--- config.mk ---
export PLATFORM = asap7
export DESIGN_NAME = xz_input_cond
export DESIGN_NICKNAME = d
export VERILOG_FILES = /design/src/rtl/xz_cond_pkg.sv /design/src/rtl/xz_debounce_ch.sv /design/src/rtl/xz_input_cond.sv
export SDC_FILE = /design/constraint.sdc
export NUM_CORES = 1
export LEC_CHECK = 0
export ABC_AREA = 1
export BUFFER_PORTS_ARGS = -buffer_cell BUFx2_ASAP7_75t_R
export CORE_UTILIZATION = 50
export CORNER = BC
export CTS_CLUSTER_SIZE = 30
export DETAILED_ROUTE_END_ITERATION = 8
export GPL_ROUTABILITY_DRIVEN = 1
export GPL_TIMING_DRIVEN = 0
export PLACE_DENSITY = 0.78
export SLEW_MARGIN = 20
export SYNTH_ARGS = -nofsm -noshare
export SYNTH_HDL_FRONTEND = slang
export SYNTH_SLANG_ARGS = --single-unit
--- constraint.sdc ---
# times in ps, capacitances in fF
create_clock -name clk -period 170 [get_ports clk]
set_input_delay 17 -clock clk [delete_from_list [all_inputs] [get_ports clk]]
set_output_delay 17 -clock clk [all_outputs]
set_load 5 [all_outputs]
--- src/rtl/xz_cond_pkg.sv ---
// -----------------------------------------------------------------------------
// xz_cond_pkg
// Shared types and constants for the x/z input conditioning stage.
//   ch_state_t      : per-channel debounce FSM state
//   SYNC_STAGES_DEF : default synchroniser depth
//   DB_CYCLES_DEF   : default debounce qualification length
//   GLITCH_MAX      : saturation value of the rejected-glitch counter
//   glitch_sat_add  : saturating add used by the optional glitch counter
// -----------------------------------------------------------------------------
package xz_cond_pkg;

    typedef enum logic {
        ST_STABLE = 1'b0,
        ST_CHECK  = 1'b1
    } ch_state_t;

    localparam int SYNC_STAGES_DEF = 2;
    localparam int DB_CYCLES_DEF   = 16;

    localparam logic [7:0] GLITCH_MAX = 8'hFF;

    // Adds 0..2 to the counter and clamps at GLITCH_MAX instead of wrapping.
    function automatic logic [7:0] glitch_sat_add(input logic [7:0] cnt,
                                                  input logic [1:0] inc);
        logic [8:0] sum;
        sum = {1'b0, cnt} + {7'd0, inc};
        if (sum > {1'b0, GLITCH_MAX}) begin
            return GLITCH_MAX;
        end
        return sum[7:0];
    endfunction

endpackage

--- src/rtl/xz_debounce_ch.sv ---
// -----------------------------------------------------------------------------
// xz_debounce_ch
// One conditioning channel: synchroniser, debounce FSM and counter, clean
// output flop, plus single-cycle status pulses for the top level.
// Ports:
//   clk           in   system clock
//   rst           in   asynchronous active-low reset
//   raw           in   unsynchronised input level
//   clean         out  debounced level (direct flop output)
//   upd           out  high in the cycle before the edge on which clean changes
//   glitch        out  high in the cycle before the edge on which a pending
//                      change is abandoned (CHECK -> STABLE without update)
//   check_nxt     out  FSM will be in ST_CHECK after the next edge
// -----------------------------------------------------------------------------
module xz_debounce_ch
    import xz_cond_pkg::*;
#(
    parameter int SYNC_STAGES = SYNC_STAGES_DEF,
    parameter int DB_CYCLES   = DB_CYCLES_DEF
) (
    input  logic clk,
    input  logic rst,
    input  logic raw,
    output logic clean,
    output logic upd,
    output logic glitch,
    output logic check_nxt
);

    localparam int CNT_W = $clog2(DB_CYCLES + 1);
    localparam logic [CNT_W-1:0] CNT_LAST = CNT_W'(DB_CYCLES - 1);
    localparam logic [CNT_W-1:0] CNT_ONE  = CNT_W'(1);

    logic [SYNC_STAGES-1:0] sync_q, sync_d;
    ch_state_t              state_q, state_d;
    logic [CNT_W-1:0]       cnt_q, cnt_d;
    logic                   clean_q, clean_d;
    logic                   s;

    // Oldest synchroniser stage is the only one the FSM may look at.
    assign sync_d = {sync_q[SYNC_STAGES-2:0], raw};
    assign s      = sync_q[SYNC_STAGES-1];

    always_comb begin
        state_d = state_q;
        cnt_d   = cnt_q;
        clean_d = clean_q;
        case (state_q)
            ST_STABLE: begin
                cnt_d = '0;
                if (s != clean_q) begin
                    // A one-cycle qualification window means the first
                    // differing sample is already sufficient.
                    if (DB_CYCLES == 1) begin
                        clean_d = s;
                    end else begin
                        state_d = ST_CHECK;
                        cnt_d   = CNT_ONE;
                    end
                end
            end
            ST_CHECK: begin
                if (s == clean_q) begin
                    state_d = ST_STABLE;
                    cnt_d   = '0;
                end else if (cnt_q == CNT_LAST) begin
                    clean_d = s;
                    state_d = ST_STABLE;
                    cnt_d   = '0;
                end else begin
                    cnt_d = cnt_q + CNT_ONE;
                end
            end
        endcase
    end

    always_ff @(posedge clk or negedge rst) begin
        if (!rst) begin
            sync_q  <= '0;
            state_q <= ST_STABLE;
            cnt_q   <= '0;
            clean_q <= 1'b0;
        end else begin
            sync_q  <= sync_d;
            state_q <= state_d;
            cnt_q   <= cnt_d;
            clean_q <= clean_d;
        end
    end

    assign clean     = clean_q;
    assign upd       = (clean_d != clean_q);
    assign glitch    = (state_q == ST_CHECK) && (s == clean_q);
    assign check_nxt = (state_d == ST_CHECK);

endmodule

--- src/rtl/xz_input_cond.sv ---
// -----------------------------------------------------------------------------
// xz_input_cond
// Conditions the raw x/z levels for the downstream x/z state machine: each
// input is synchronised and debounced independently, and the clean levels are
// presented together with a change strobe and a busy flag.
// Optional build macro: XZ_COND_GLITCH_CNT_EN adds a saturating 8-bit count of
// rejected glitches on output glitch_cnt.
// Ports:
//   clk         in   system clock
//   rst         in   asynchronous active-low reset
//   x_raw       in   unsynchronised x
//   z_raw       in   unsynchronised z
//   x           out  clean debounced x
//   z           out  clean debounced z
//   xz_chg      out  one-cycle pulse after x and/or z changed
//   busy        out  either channel is qualifying a pending change
//   glitch_cnt  out  rejected-glitch count (XZ_COND_GLITCH_CNT_EN only)
// -----------------------------------------------------------------------------
module xz_input_cond
    import xz_cond_pkg::*;
#(
    parameter int SYNC_STAGES = SYNC_STAGES_DEF,
    parameter int DB_CYCLES   = DB_CYCLES_DEF
) (
    input  logic       clk,
    input  logic       rst,
    input  logic       x_raw,
    input  logic       z_raw,
    output logic       x,
    output logic       z,
    output logic       xz_chg,
`ifdef XZ_COND_GLITCH_CNT_EN
    output logic       busy,
    output logic [7:0] glitch_cnt
`else
    output logic       busy
`endif
);

    logic upd_x, upd_z;
    logic glitch_x, glitch_z;
    logic chk_x, chk_z;
    logic xz_chg_q, xz_chg_d;
    logic busy_q, busy_d;

    xz_debounce_ch #(
        .SYNC_STAGES (SYNC_STAGES),
        .DB_CYCLES   (DB_CYCLES)
    ) u_ch_x (
        .clk       (clk),
        .rst       (rst),
        .raw       (x_raw),
        .clean     (x),
        .upd       (upd_x),
        .glitch    (glitch_x),
        .check_nxt (chk_x)
    );

    xz_debounce_ch #(
        .SYNC_STAGES (SYNC_STAGES),
        .DB_CYCLES   (DB_CYCLES)
    ) u_ch_z (
        .clk       (clk),
        .rst       (rst),
        .raw       (z_raw),
        .clean     (z),
        .upd       (upd_z),
        .glitch    (glitch_z),
        .check_nxt (chk_z)
    );

    // Both strobes are registered from the channels' next-state view so they
    // line up with the clean outputs and the FSM states they describe.
    always_comb begin
        xz_chg_d = upd_x | upd_z;
        busy_d   = chk_x | chk_z;
    end

    always_ff @(posedge clk or negedge rst) begin
        if (!rst) begin
            xz_chg_q <= 1'b0;
            busy_q   <= 1'b0;
        end else begin
            xz_chg_q <= xz_chg_d;
            busy_q   <= busy_d;
        end
    end

    assign xz_chg = xz_chg_q;
    assign busy   = busy_q;

`ifdef XZ_COND_GLITCH_CNT_EN
    logic [7:0] glitch_cnt_q, glitch_cnt_d;

    // Simultaneous aborts on both channels count twice.
    always_comb begin
        glitch_cnt_d = glitch_sat_add(glitch_cnt_q,
                                      {glitch_x & glitch_z, glitch_x ^ glitch_z});
    end

    always_ff @(posedge clk or negedge rst) begin
        if (!rst) begin
            glitch_cnt_q <= 8'd0;
        end else begin
            glitch_cnt_q <= glitch_cnt_d;
        end
    end

    assign glitch_cnt = glitch_cnt_q;
`else
    logic unused_glitch;
    assign unused_glitch = glitch_x ^ glitch_z;
`endif

endmodule
# Yosys cells after proc, flatten, opt, wreduce, memory -nomap -nowiden
# Cells that the tools add are included.
dict set report classes {
  add_sub_neg 2
  multipliers 0
  div 0
  n_lt_le_gt_ge 0
  eq_ne 8
  shift 0
  muxes 22
  bitwise_logic 4
  reduce_logical 0
}
# operator count
set op_table {}
lappend op_table {{$mux 5} 4}
lappend op_table {{$pmux 5 s2} 2}
lappend op_table {{$mux 1} 14}
lappend op_table {{$add 5x1->5 const B} 2}
lappend op_table {{$eq 5x4->1 const B} 2}
lappend op_table {{$ne 1x1->1} 4}
lappend op_table {{$pmux 1 s2} 2}
lappend op_table {{$eq 1x1->1} 2}
lappend op_table {{$not 1->1} 2}
lappend op_table {{$or 1x1->1} 2}
dict set report word_totals {
  reg_bits 20
  latch_bits 0
  mem_bits_rw 0
  mem_bits_ro 0
  inputBits 4
  output_inout_bits 4
  word_cells 46
  n_memories 0
}

# Longest topological paths before layout
# Gate-level depths: netlist of run 1.
dict set report depth {
  ltp_word 6
  mapped_depth 5
}

# Hierarchy
# Synthesis of run 1 repeated with hierarchy kept, for this count alone.
dict set report hier_totals {
  cells_unflattened 85
  hier_area_um2 14.070
}
# module n_inst cells_per_inst area_each_um2
set by_module_without_submodules {}
lappend by_module_without_submodules {xz_debounce_ch 2 37 6.328}
lappend by_module_without_submodules {xz_input_cond 1 11 1.414}

# Worst setup path after synthesis of run 1
# No wires, ideal clock.
dict set report synth_timing {
  kind {register -> register}
  from {register u_ch_z.cnt_q[0]}
  to {register busy_q, in the netlist busy}
  arrival_time_ps 109.2
  t_required_ps 154.6
  path_slack_ps 45.4
  path_stages_with_launch 5
  path_buffers 0
  path_cell_list {DFFASRHQNx1 > NOR2x2 > NAND3x1 > NOR2x1 > OAI21x1}
}
dict set report synth_via {
  elab_chain_len 5
}
# item line_no
set synth_lines {}
lappend synth_lines {{from (decl)} xz_debounce_ch.sv:36} ;# logic [CNT_W-1:0] cnt_q, cnt_d;
lappend synth_lines {{from (signal assigned)} xz_debounce_ch.sv:86} ;# cnt_q <= cnt_d;
lappend synth_lines {{$eq 5x4->1} xz_debounce_ch.sv:66} ;# end else if (cnt_q == CNT_LAST) begin
lappend synth_lines {{$mux 1} xz_debounce_ch.sv:66}
lappend synth_lines {{$mux 1} xz_debounce_ch.sv:63} ;# if (s == clean_q) begin
lappend synth_lines {{$pmux 1 s2} xz_debounce_ch.sv:48} ;# case (state_q)
lappend synth_lines {{$or 1x1->1} xz_input_cond.sv:76} ;# busy_d = chk_x | chk_z;
lappend synth_lines {{net busy_d} xz_input_cond.sv:44} ;# logic busy_q, busy_d;
lappend synth_lines {{to (signal assigned)} xz_input_cond.sv:85} ;# busy_q <= busy_d;
lappend synth_lines {{to (decl)} xz_input_cond.sv:44}
# The timed path passes the listed nets, and every way through them passes these cells.

# Final worst setup path of run 1
dict set report layout_timing {
  from {register u_ch_x.clean_q, in the netlist u_ch_x.clean}
  to {output port x}
}
# item line_no
set layout_lines {}
lappend layout_lines {{from (decl)} xz_debounce_ch.sv:37} ;# logic clean_q, clean_d;
lappend layout_lines {{from (signal assigned)} xz_debounce_ch.sv:87} ;# clean_q <= clean_d;
lappend layout_lines {{to (decl)} xz_input_cond.sv:29} ;# output logic x,
# No word-level cell between the ends.

==> metrics.yaml, run 1 <==
outcome: "finished clean"
clock_latency_ps: 35
cts_tree: "built"
coreArea_sq_um: 24.9
pwr-share-clk_pct: 35.2
fillers: 129
pwr-share-seq_pct: 52.9
ys_top_cells_by_area: "DFFASRHQNx1, NAND2x1, NOR2x2"
syn2layout_area_growth_pct: 23.9
use_m4_pct: 1.90
drt_iter0_drc: 13
ctsLongestPathBuffers: 2
htreeDepth: 1
gr-usage-m3_pct: 9.43
slowest_delay_ps: 51
total_power_mw: 0.243
min_path_cells: 3
fmax_mhz: 7130
io_pins: 8
comb_power_share_pct: 11.9
m2_usage_pct: 9.21
hpwl_um: 126
synth_cell_types: 18
drive_gt1_share_pct: 27.7
crit_chain: "INVx1 -> BUFx2"
r2r_slack_ps: 36
synth-warning-count: 1
portBuffers: 7
via_count: 736
cts_hold_buf: 6
synth_most_common_cell: "DFFASRHQNx1"
routedWlPerCell_um: 1.10
critical-path-slowest-cell: "DFFASRHQNx1"
rsz0062_at_grt: "no"
utilization_pct: 66.4
path_clk_slew_ps: 27
grt_pass1_vias: 688
numClockSinks: 20
gp_congestion: 0.502
period_minus_slack_ps: 140
yosys.area.top_type_share_pct: 56.7
wl_m3_um: 88
die_x_um: 7.17
power_leakage_nw: 6.66
die_area_sq_um: 51.4
synth-seq-area-share_pct: 56.7
die_h_um: 7.17
numCtsBuffers: 3
peakVddDrop_mv: 6.58
powerDensity_nw_per_um2: 14600
syn_area_sq_um: 13.4
r2r-start: "u_ch_z.cnt_q[0]$_DFF_PN0_"
final_antenna_net_count: 0
fin_setup_tns_ps: 0
slew_viol_final: 0
start_util_pct: 53.6
cts.repair.resized: 0
yosys.area.top_type: "DFFASRHQNx1"
crit_fanout: 2
diodes: 0
vias_per_cell: 4.75
avgSynthCellArea_sq_um: 0.163
synthFlopType: "DFFASRHQNx1"
worst_setup_path_end_kind: "output port"
p_sw_share_pct: 33.9
critPathRequiredTime_ps: 153
final_hold_viol_count: 0
grt_start_max_net_pins: 21
worst_pin_slew_ps: 60.8
placed_cells_incl_taps: 144
setup_viol: 0
crit_arrival_ps: 123
cp-start-kind: "flip-flop"
nets: 124
crit_start: "u_ch_x.clean$_DFF_PN0_"
synthArstFlopShare_pct: 100
min_period_over_period_pct: 82.5
drv_cap: 0
ys_seq_elements: 20
worstHoldStart: "z_raw"
drcViolationCount: 0
grt_overflow_total: 0
worst-setup-path-type: "flip-flop to output port"
cts_setup_buffers: 0
netSwitchingPower_mw: 0.0822
wl_m4_um: 18
hold_path_end: "u_ch_z.sync_q[0]$_DFF_PN0_"
cts_root_buf: "BUFx2"
placementRows: 18
totalWireLength_um: 170
grt_use_total_pct: 4.66
r2r_cells: 4
grt_pass1_wl_um: 294
postSynthCellCount: 82
clock_skew_ps: 2.99
grt.busiest_layer: "M3"
final_cells: 155
slew_headroom_pct: 81.0
wl_m2_um: 56
r2r-end: "busy$_DFF_PN0_"
yosys-top-cells-count: "DFFASRHQNx1, INVx1, NAND2x1"
hold_path_class: "input port to flip-flop"
drt-pass1-iter-count: 2
cellInternalPower_mw: 0.160
## cells by family after synthesis
| group | Yosys count | synth area share (%) |
|---|---|---|
| compound gates | 6 | 5.02 |
| simple gates | 36 | 29.8 |
| flops | 20 | 56.7 |
| buf+inv | 17 | 5.56 |
| xor+xnor | 2 | 2.62 |
| other cells | 1 | 0.327 |
## state kept, by name, summed over array words and instances (netlist names)
name,cells
u_ch_z.sync_q,2
busy,1
u_ch_z.cnt_q,5
u_ch_x.clean,1
u_ch_x.cnt_q,5
u_ch_x.sync_q,2
xz_chg,1
u_ch_z.state_q,1
u_ch_x.state_q,1
u_ch_z.clean,1
## per-layer routing
layer	share of wire, %	vias to the layer above
M1	-	294
M6	0	0
M5	3.5	0
M7	0	-
M4	11	9
M3	52	33
M2	33	400
## final cells by class
cell class	count	area (sq um)	area share (%)
clock inverters	1	0.0729	0.440
clock buffers	3	0.219	1.32
multi-input cells	44	5.00	30.2
tie cells	20	0.875	5.28
repair buffers	14	1.02	6.16
inverters	17	0.744	4.49
flip-flops and latches	20	7.58	45.8
well taps	36	1.05	6.34
## worst max-delay path by stage
stage	endpoint	slack, ps
floorplan	busy$_DFF_PN0_	45
detailed placement	busy$_DFF_PN0_	38
CTS	x	30
finish	x	30
global route	z	26
global placement	busy$_DFF_PN0_	40
## per-stage QoR
step                      hold slack (ps)  instance area [sq um]  worst slack, ps
after floorplan                    0.0965                   14.2             45.4
after global placement               18.1                   15.8             39.7
after detailed placement             18.1                   15.8             38.4
after CTS                            1.30                   16.5             29.6
after global routing                0.271                   16.6             25.5
final                                1.67                   16.6             29.8
## power groups by stage
stage / clock (mW) / combinational, mW / sequential, mW
5_1_grt: 0.0907 / 0.0304 / 0.129
3_3_place_gp: 0 / 0.0250 / 0.132
6_report: 0.0854 / 0.0288 / 0.128
3_5_place_dp: 0 / 0.0252 / 0.132
4_1_cts: 0.0859 / 0.0283 / 0.128
2_1_floorplan: 0 / 0.0190 / 0.132
## worst max-delay path: cells and delay by family (launching register included)
family	cells	cell delay (ps)
flops	1	51
buf+inv	2	36
## placed cells by master (no fill, tap or decap), types with 2 or more instances in the layout
master	count
AND3x2	3
NOR2x2	6
OA21x2	2
INVx1	17
AND3x1	4
AOI21x1	2
NAND2x2	2
TIEHIx1	20
OAI21x1	2
NAND2x1	12
BUFx2	17
DFFASRHQNx1	20
NOR2x1	5
No activity file was read; power rests on OpenSTA's default activity.
==> run 2, diff against run 1 <==
--- a/config.mk
+++ b/config.mk
@@ -13,7 +13,7 @@
 export DETAILED_ROUTE_END_ITERATION = 8
 export GPL_ROUTABILITY_DRIVEN = 1
 export GPL_TIMING_DRIVEN = 0
-export PLACE_DENSITY = 0.78
+export PLACE_DENSITY = 0.81
 export SLEW_MARGIN = 20
 export SYNTH_ARGS = -nofsm -noshare
 export SYNTH_HDL_FRONTEND = slang
==> constraint.sdc (replaced) <==
# times in ps, capacitances in fF
create_clock -name clk -period 120 [get_ports clk]
set_input_delay 12 -clock clk [delete_from_list [all_inputs] [get_ports clk]]
set_output_delay 12 -clock clk [all_outputs]
set_load 5 [all_outputs]
==> run 2 against run 1 <==
The flow now finishes with violations (negative setup slack). Critical path type unchanged. Sequential share of layout area down 4.9 points. Clock-buffer cell count grew 1. Clock power increased by 73%. Total power is 60% higher. Via count grew 18%. Critical path depth did not move. Critical endpoint unchanged. Sequential power increased by 41%. Register-to-register slack got worse by 46 ps. Flip-flop and latch count is the same. Die area stayed put. Final cell count is 12% higher.
==> metrics.yaml, run 2 (synthesis gave the netlist of run 1 again) <==
outcome: "finished, violations left"
violations: "negative setup slack"
placed_area_sq_um: 15.8
clock_skew_ps: 1.89
layout_common_cells: "DFFASRHQNx1, TIEHIx1, BUFx3"
htreeDepth: 1
reg_top3: "u_ch_x.cnt_q: 5 flops, u_ch_z.cnt_q: 5 flops"
critical-path-slowest-cell: "DFFASRHQNx1"
stdcell_area_sq_um: 18.6
r2r_slack_ps: -10
grt_pass1_wl_um: 341
drive_gt1_share_pct: 40.6
ctsLongestPathBuffers: 2
crit_family: "flip-flops"
power_leakage_nw: 8.91
final_hold_viol_count: 0
clock_latency_ps: 34
layout_setup_ws_ps: -10.8
r2r-start: "u_ch_z.cnt_q[0]$_DFF_PN0_"
crit_chain: "INVx1 -> BUFx3"
via_count: 866
multi_input_area_sq_um: 5.19
slowest_delay_ps: 52
min_period_over_period_pct: 109
seqCellArea_sq_um: 7.58
gp_congestion: 0.513
numCtsBuffers: 3
powerDensity_nw_per_um2: 20900
cts_root_buf: "BUFx2"
syn2layout_area_growth_pct: 38.8
setup_viol: 17
r2r_cells: 4
hold_path_class: "input port to asynchronous set/reset pin"
coreArea_sq_um: 24.9
slew_viol_final: 0
routedWlPerCell_um: 1.31
slew_headroom_pct: 79.8
die_area_sq_um: 51.4
grt_pass1_vias: 776
timing.hold.ws_ps: 5.97
crit_fanout: 2
drcViolationCount: 0
start_util_pct: 53.6
numClockSinks: 20
timing.critical_path.buf_inv: 2
diodes: 0
worst_pin_slew_ps: 64.6
r2r-end: "busy$_DFF_PN0_"
final_antenna_net_count: 0
path_clk_slew_ps: 26
drt_iter0_drc: 5
fmax_mhz: 7640
grt_overflow_total: 0
die_x_um: 7.17
worst-setup-path-type: "flip-flop to output port"
critPathRequiredTime_ps: 108
drt-pass1-iter-count: 2
rsz0062_at_grt: "yes"
placementRows: 18
peakVddDrop_mv: 7.51
nets: 143
grt_start_max_net_pins: 21
grt_use_total_pct: 5.27
cp-start-kind: "flip-flop"
portBuffers: 7
drv_cap: 0
hpwl_um: 134
utilization_pct: 74.4
crit_arrival_ps: 119
totalWireLength_um: 228
die_h_um: 7.17
io_pins: 8
fillers: 93
cts_tree: "built"
worst_setup_path_end_kind: "output port"
vias_per_cell: 4.98
period_minus_slack_ps: 131
==> run 2: worst max-delay path by stage <==
stage,startpoint,to,slack (ps),cells after the start
after floorplan,u_ch_z.cnt_q[0]$_DFF_PN0_,busy$_DFF_PN0_,-5,4
after global placement,u_ch_z.cnt_q[0]$_DFF_PN0_,busy$_DFF_PN0_,-9,4
after detailed placement,u_ch_z.cnt_q[0]$_DFF_PN0_,busy$_DFF_PN0_,-10,4
after CTS,u_ch_x.clean$_DFF_PN0_,x,-10,2
after global routing,u_ch_z.cnt_q[0]$_DFF_PN0_,busy$_DFF_PN0_,-14,4
final,u_ch_x.clean$_DFF_PN0_,x,-11,2
==> run 2: tightest hold or removal path, stage by stage <==
cell	delay [ps]
BUFx2	11
BUFx2	12
BUFx2	32
==> run 2: per-layer routing <==
metal  global-route usage (%)  routed length [um]
M6                          0                   0
M4                       2.32                  16
M5                       1.52                   3
M2                       10.3                  81
M7                          0                   0
M3                       11.6                 126
==> run 2: stage by stage <==
step,setup TNS [ps],cells,power (mW),setup WS (ps)
after floorplan,-26.9,101,0.213,-4.59
after global placement,-77.3,144,0.222,-9.39
after detailed placement,-96.0,144,0.223,-10.4
after CTS,-67.4,169,0.379,-9.94
after global routing,-155,174,0.397,-14.4
final,-106,174,0.387,-10.8
==> run 2: timing repair <==
item | 4_1_cts | 5_1_grt
setup endpoints to repair | 16 | 17
hold buffers | 8 | 0
setup buffers | 13 | 5
hold endpoints to repair | 22 | 0
gates resized for setup | 3 | 3
pin swaps | 9 | 5
==> run 2: final cells by class <==
| type | instances | share of cell area, % |
|---|---|---|
| Multi-Input combinational cell | 44 | 28.0 |
| Tap cell | 36 | 5.66 |
| Timing Repair Buffer | 33 | 14.5 |
| Tie cell | 20 | 4.71 |
| Sequential cell | 20 | 40.8 |
| Clock buffer | 4 | 2.12 |
| Inverter | 17 | 4.16 |
==> run 2: report_power, final <==
part / switching (mW) / total [mW] / internal (mW)
Clock: 0.0766 / 0.148 / 0.0714
Combinational: 0.0316 / 0.0585 / 0.0269
Sequential: 0.00772 / 0.181 / 0.173
==> run 3, diff against run 2 <==
--- a/config.mk
+++ b/config.mk
@@ -12,7 +12,6 @@
 export CTS_CLUSTER_SIZE = 30
 export DETAILED_ROUTE_END_ITERATION = 8
 export GPL_ROUTABILITY_DRIVEN = 1
-export GPL_TIMING_DRIVEN = 0
 export PLACE_DENSITY = 0.81
 export SLEW_MARGIN = 20
 export SYNTH_ARGS = -nofsm -noshare
==> run 3 against run 2 <==
The run still ends with negative setup slack unresolved. Combinational power down 5.6%. Critical path depth grew 2. Via count grew 7.2%. Clock-buffer cell count unchanged. Flip-flop and latch count is the same. Die area is the same. Final cell count is 0.57% higher. Wire length up 14%. Setup slack worse by 3.6 ps. Non-clock buffer count up 1. Highest routed layer unchanged.
==> metrics.yaml, run 3 (synthesis gave the netlist of run 1 again) <==
outcome: "finished, violations left"
violations: "negative setup slack"
slew_headroom_pct: 80.5
clock_skew_ps: 2.92
fmax_mhz: 7440
critPathRequiredTime_ps: 145
hpwl_um: 147
numCtsBuffers: 3
power_leakage_nw: 9.52
multi_input_area_sq_um: 5.25
nets: 144
die_area_sq_um: 51.4
peakVddDrop_mv: 7.84
path_clk_slew_ps: 26
via_count: 928
layout_common_cells: "BUFx3, DFFASRHQNx1, TIEHIx1"
comb_power_share_pct: 14.3
m2_usage_pct: 13.1
use_m4_pct: 1.49
rsz0062_at_grt: "yes"
powerDensity_nw_per_um2: 20600
io_pins: 8
cp-start-kind: "flip-flop"
grt_pass1_vias: 880
worst_pin_slew_ps: 62.4
period_minus_slack_ps: 134
slowest_delay_ps: 48
crit_family: "flip-flops"
ctsLongestPathBuffers: 2
p_sw_share_pct: 30.7
critical-path-slowest-cell: "DFFASRHQNx1"
final_common_cell: "BUFx3"
worst-setup-path-type: "flip-flop to flip-flop"
hold_path_class: "input port to asynchronous set/reset pin"
drcViolationCount: 0
placementRows: 18
coreArea_sq_um: 24.9
placed_cells_incl_taps: 156
grt_overflow_total: 0
crit_fanout: 5
pwr-share-clk_pct: 39.0
drt-pass1-iter-count: 2
slew_viol_final: 0
setup_viol: 18
grt_pass1_wl_um: 394
drv_cap: 0
reg_top3: "u_ch_x.cnt_q: 5 flops, u_ch_z.cnt_q: 5 flops"
vias_per_cell: 5.30
htreeDepth: 1
min_period_over_period_pct: 112
numClockSinks: 20
grt.busiest_layer: "M2"
final_antenna_net_count: 0
die_x_um: 7.17
final_hold_viol_count: 0
diodes: 0
gr-usage-m3_pct: 12.8
grt_start_max_net_pins: 21
portBuffers: 7
clock_latency_ps: 35
start_util_pct: 53.6
drive_gt1_share_pct: 42.4
cts_tree: "built"
layout_setup_ws_ps: -14.4
routedWlPerCell_um: 1.49
cellInternalPower_mw: 0.268
totalWireLength_um: 261
cts_root_buf: "BUFx2"
crit_chain: "BUFx3 -> XNOR2x1 -> NOR2x2 -> AND3x1"
worst_setup_path_end_kind: "flip-flop"
utilization_pct: 75.5
final_cells: 175
pwr-share-seq_pct: 46.8
drt_iter0_drc: 23
seqCellArea_sq_um: 7.58
grt_use_total_pct: 6.24
fillers: 80
crit_arrival_ps: 159
gp_congestion: 0.498
syn2layout_area_growth_pct: 40.8
timing.critical_path.buf_inv: 1
die_h_um: 7.17
netSwitchingPower_mw: 0.119
-- run 3: changes by cell type in the layout (fill, tap and decap cells not counted), sizes merged --
cell | previous run | this run
BUF | 37 | 38
-- run 3: stage by stage --
step / setup slack (ps) / TNS, ps / hold WS, ps / total power [mW] / instance area, sq um
2_1_floorplan: -4.59 / -26.9 / -4.90 / 0.213 / 14.2
5_1_grt: -17.6 / -202 / 5.38 / 0.395 / 18.8
3_5_place_dp: -6.82 / -19.1 / 13.3 / 0.231 / 16.8
6_report: -14.4 / -153 / 4.99 / 0.387 / 18.8
3_3_place_gp: -3.70 / -7.47 / 13.2 / 0.230 / 16.8
4_1_cts: -9.51 / -84.4 / 5.65 / 0.383 / 18.3
-- run 3: layer usage --
layer	share of wire (%)	wire (um)
M2	33	86
M3	54	141
M4	10	26
M5	2.7	7
M6	0	0
M7	0	0
-- run 3: worst paths after layout --
path | endpoint | slack, ps | cells past startpoint | start
min reg2reg | u_ch_z.sync_q[1]$_DFF_PN0_ | 33 | 1 | u_ch_z.sync_q[0]$_DFF_PN0_
max | u_ch_z.cnt_q[4]$_DFF_PN0_ | -14 | 4 | u_ch_z.clean$_DFF_PN0_
min in group clk | u_ch_z.sync_q[0]$_DFF_PN0_ | 9 | 4 | z_raw
max reg2reg | u_ch_z.cnt_q[4]$_DFF_PN0_ | -14 | 4 | u_ch_z.clean$_DFF_PN0_
min | u_ch_z.sync_q[0]$_DFF_PN0_ | 5 | 3 | rst
max in group asynchronous | u_ch_x.cnt_q[4]$_DFF_PN0_ | 100 | 3 | rst
-- run 3: area by class of cell --
cell class | count | share of cell area (%)
flip-flops and latches | 20 | 40.3
multi-input cells | 44 | 27.9
repair buffers | 34 | 15.3
well taps | 36 | 5.58
tie cells | 20 | 4.65
inverters | 17 | 4.26
clock buffers | 4 | 2.09
-- run 3: what timing repair did --
item | CTS | global route
setup buffers | 5 | 3
gates resized for setup | 3 | 10
setup endpoints to repair | 13 | 20
hold buffers | 8 | 0
endpoints found under the hold margin | 22 | 0
pin swaps | 6 | 5
-- run 3: power by group through the flow --
stage                     Combinational [mW]  Sequential (mW)  Clock (mW)
after detailed placement              0.0452            0.186           0
after CTS                             0.0539            0.181       0.148
after floorplan                       0.0269            0.186           0
final                                 0.0552            0.181       0.151
after global routing                  0.0573            0.182       0.156
after global placement                0.0446            0.186           0
-- run 3: worst reg2reg max path, stage delays in order, from the launching register on --
cell,delay (ps)
DFFASRHQNx1,48
BUFx3,18
XNOR2x1,21
NOR2x2,16
AND3x1,21
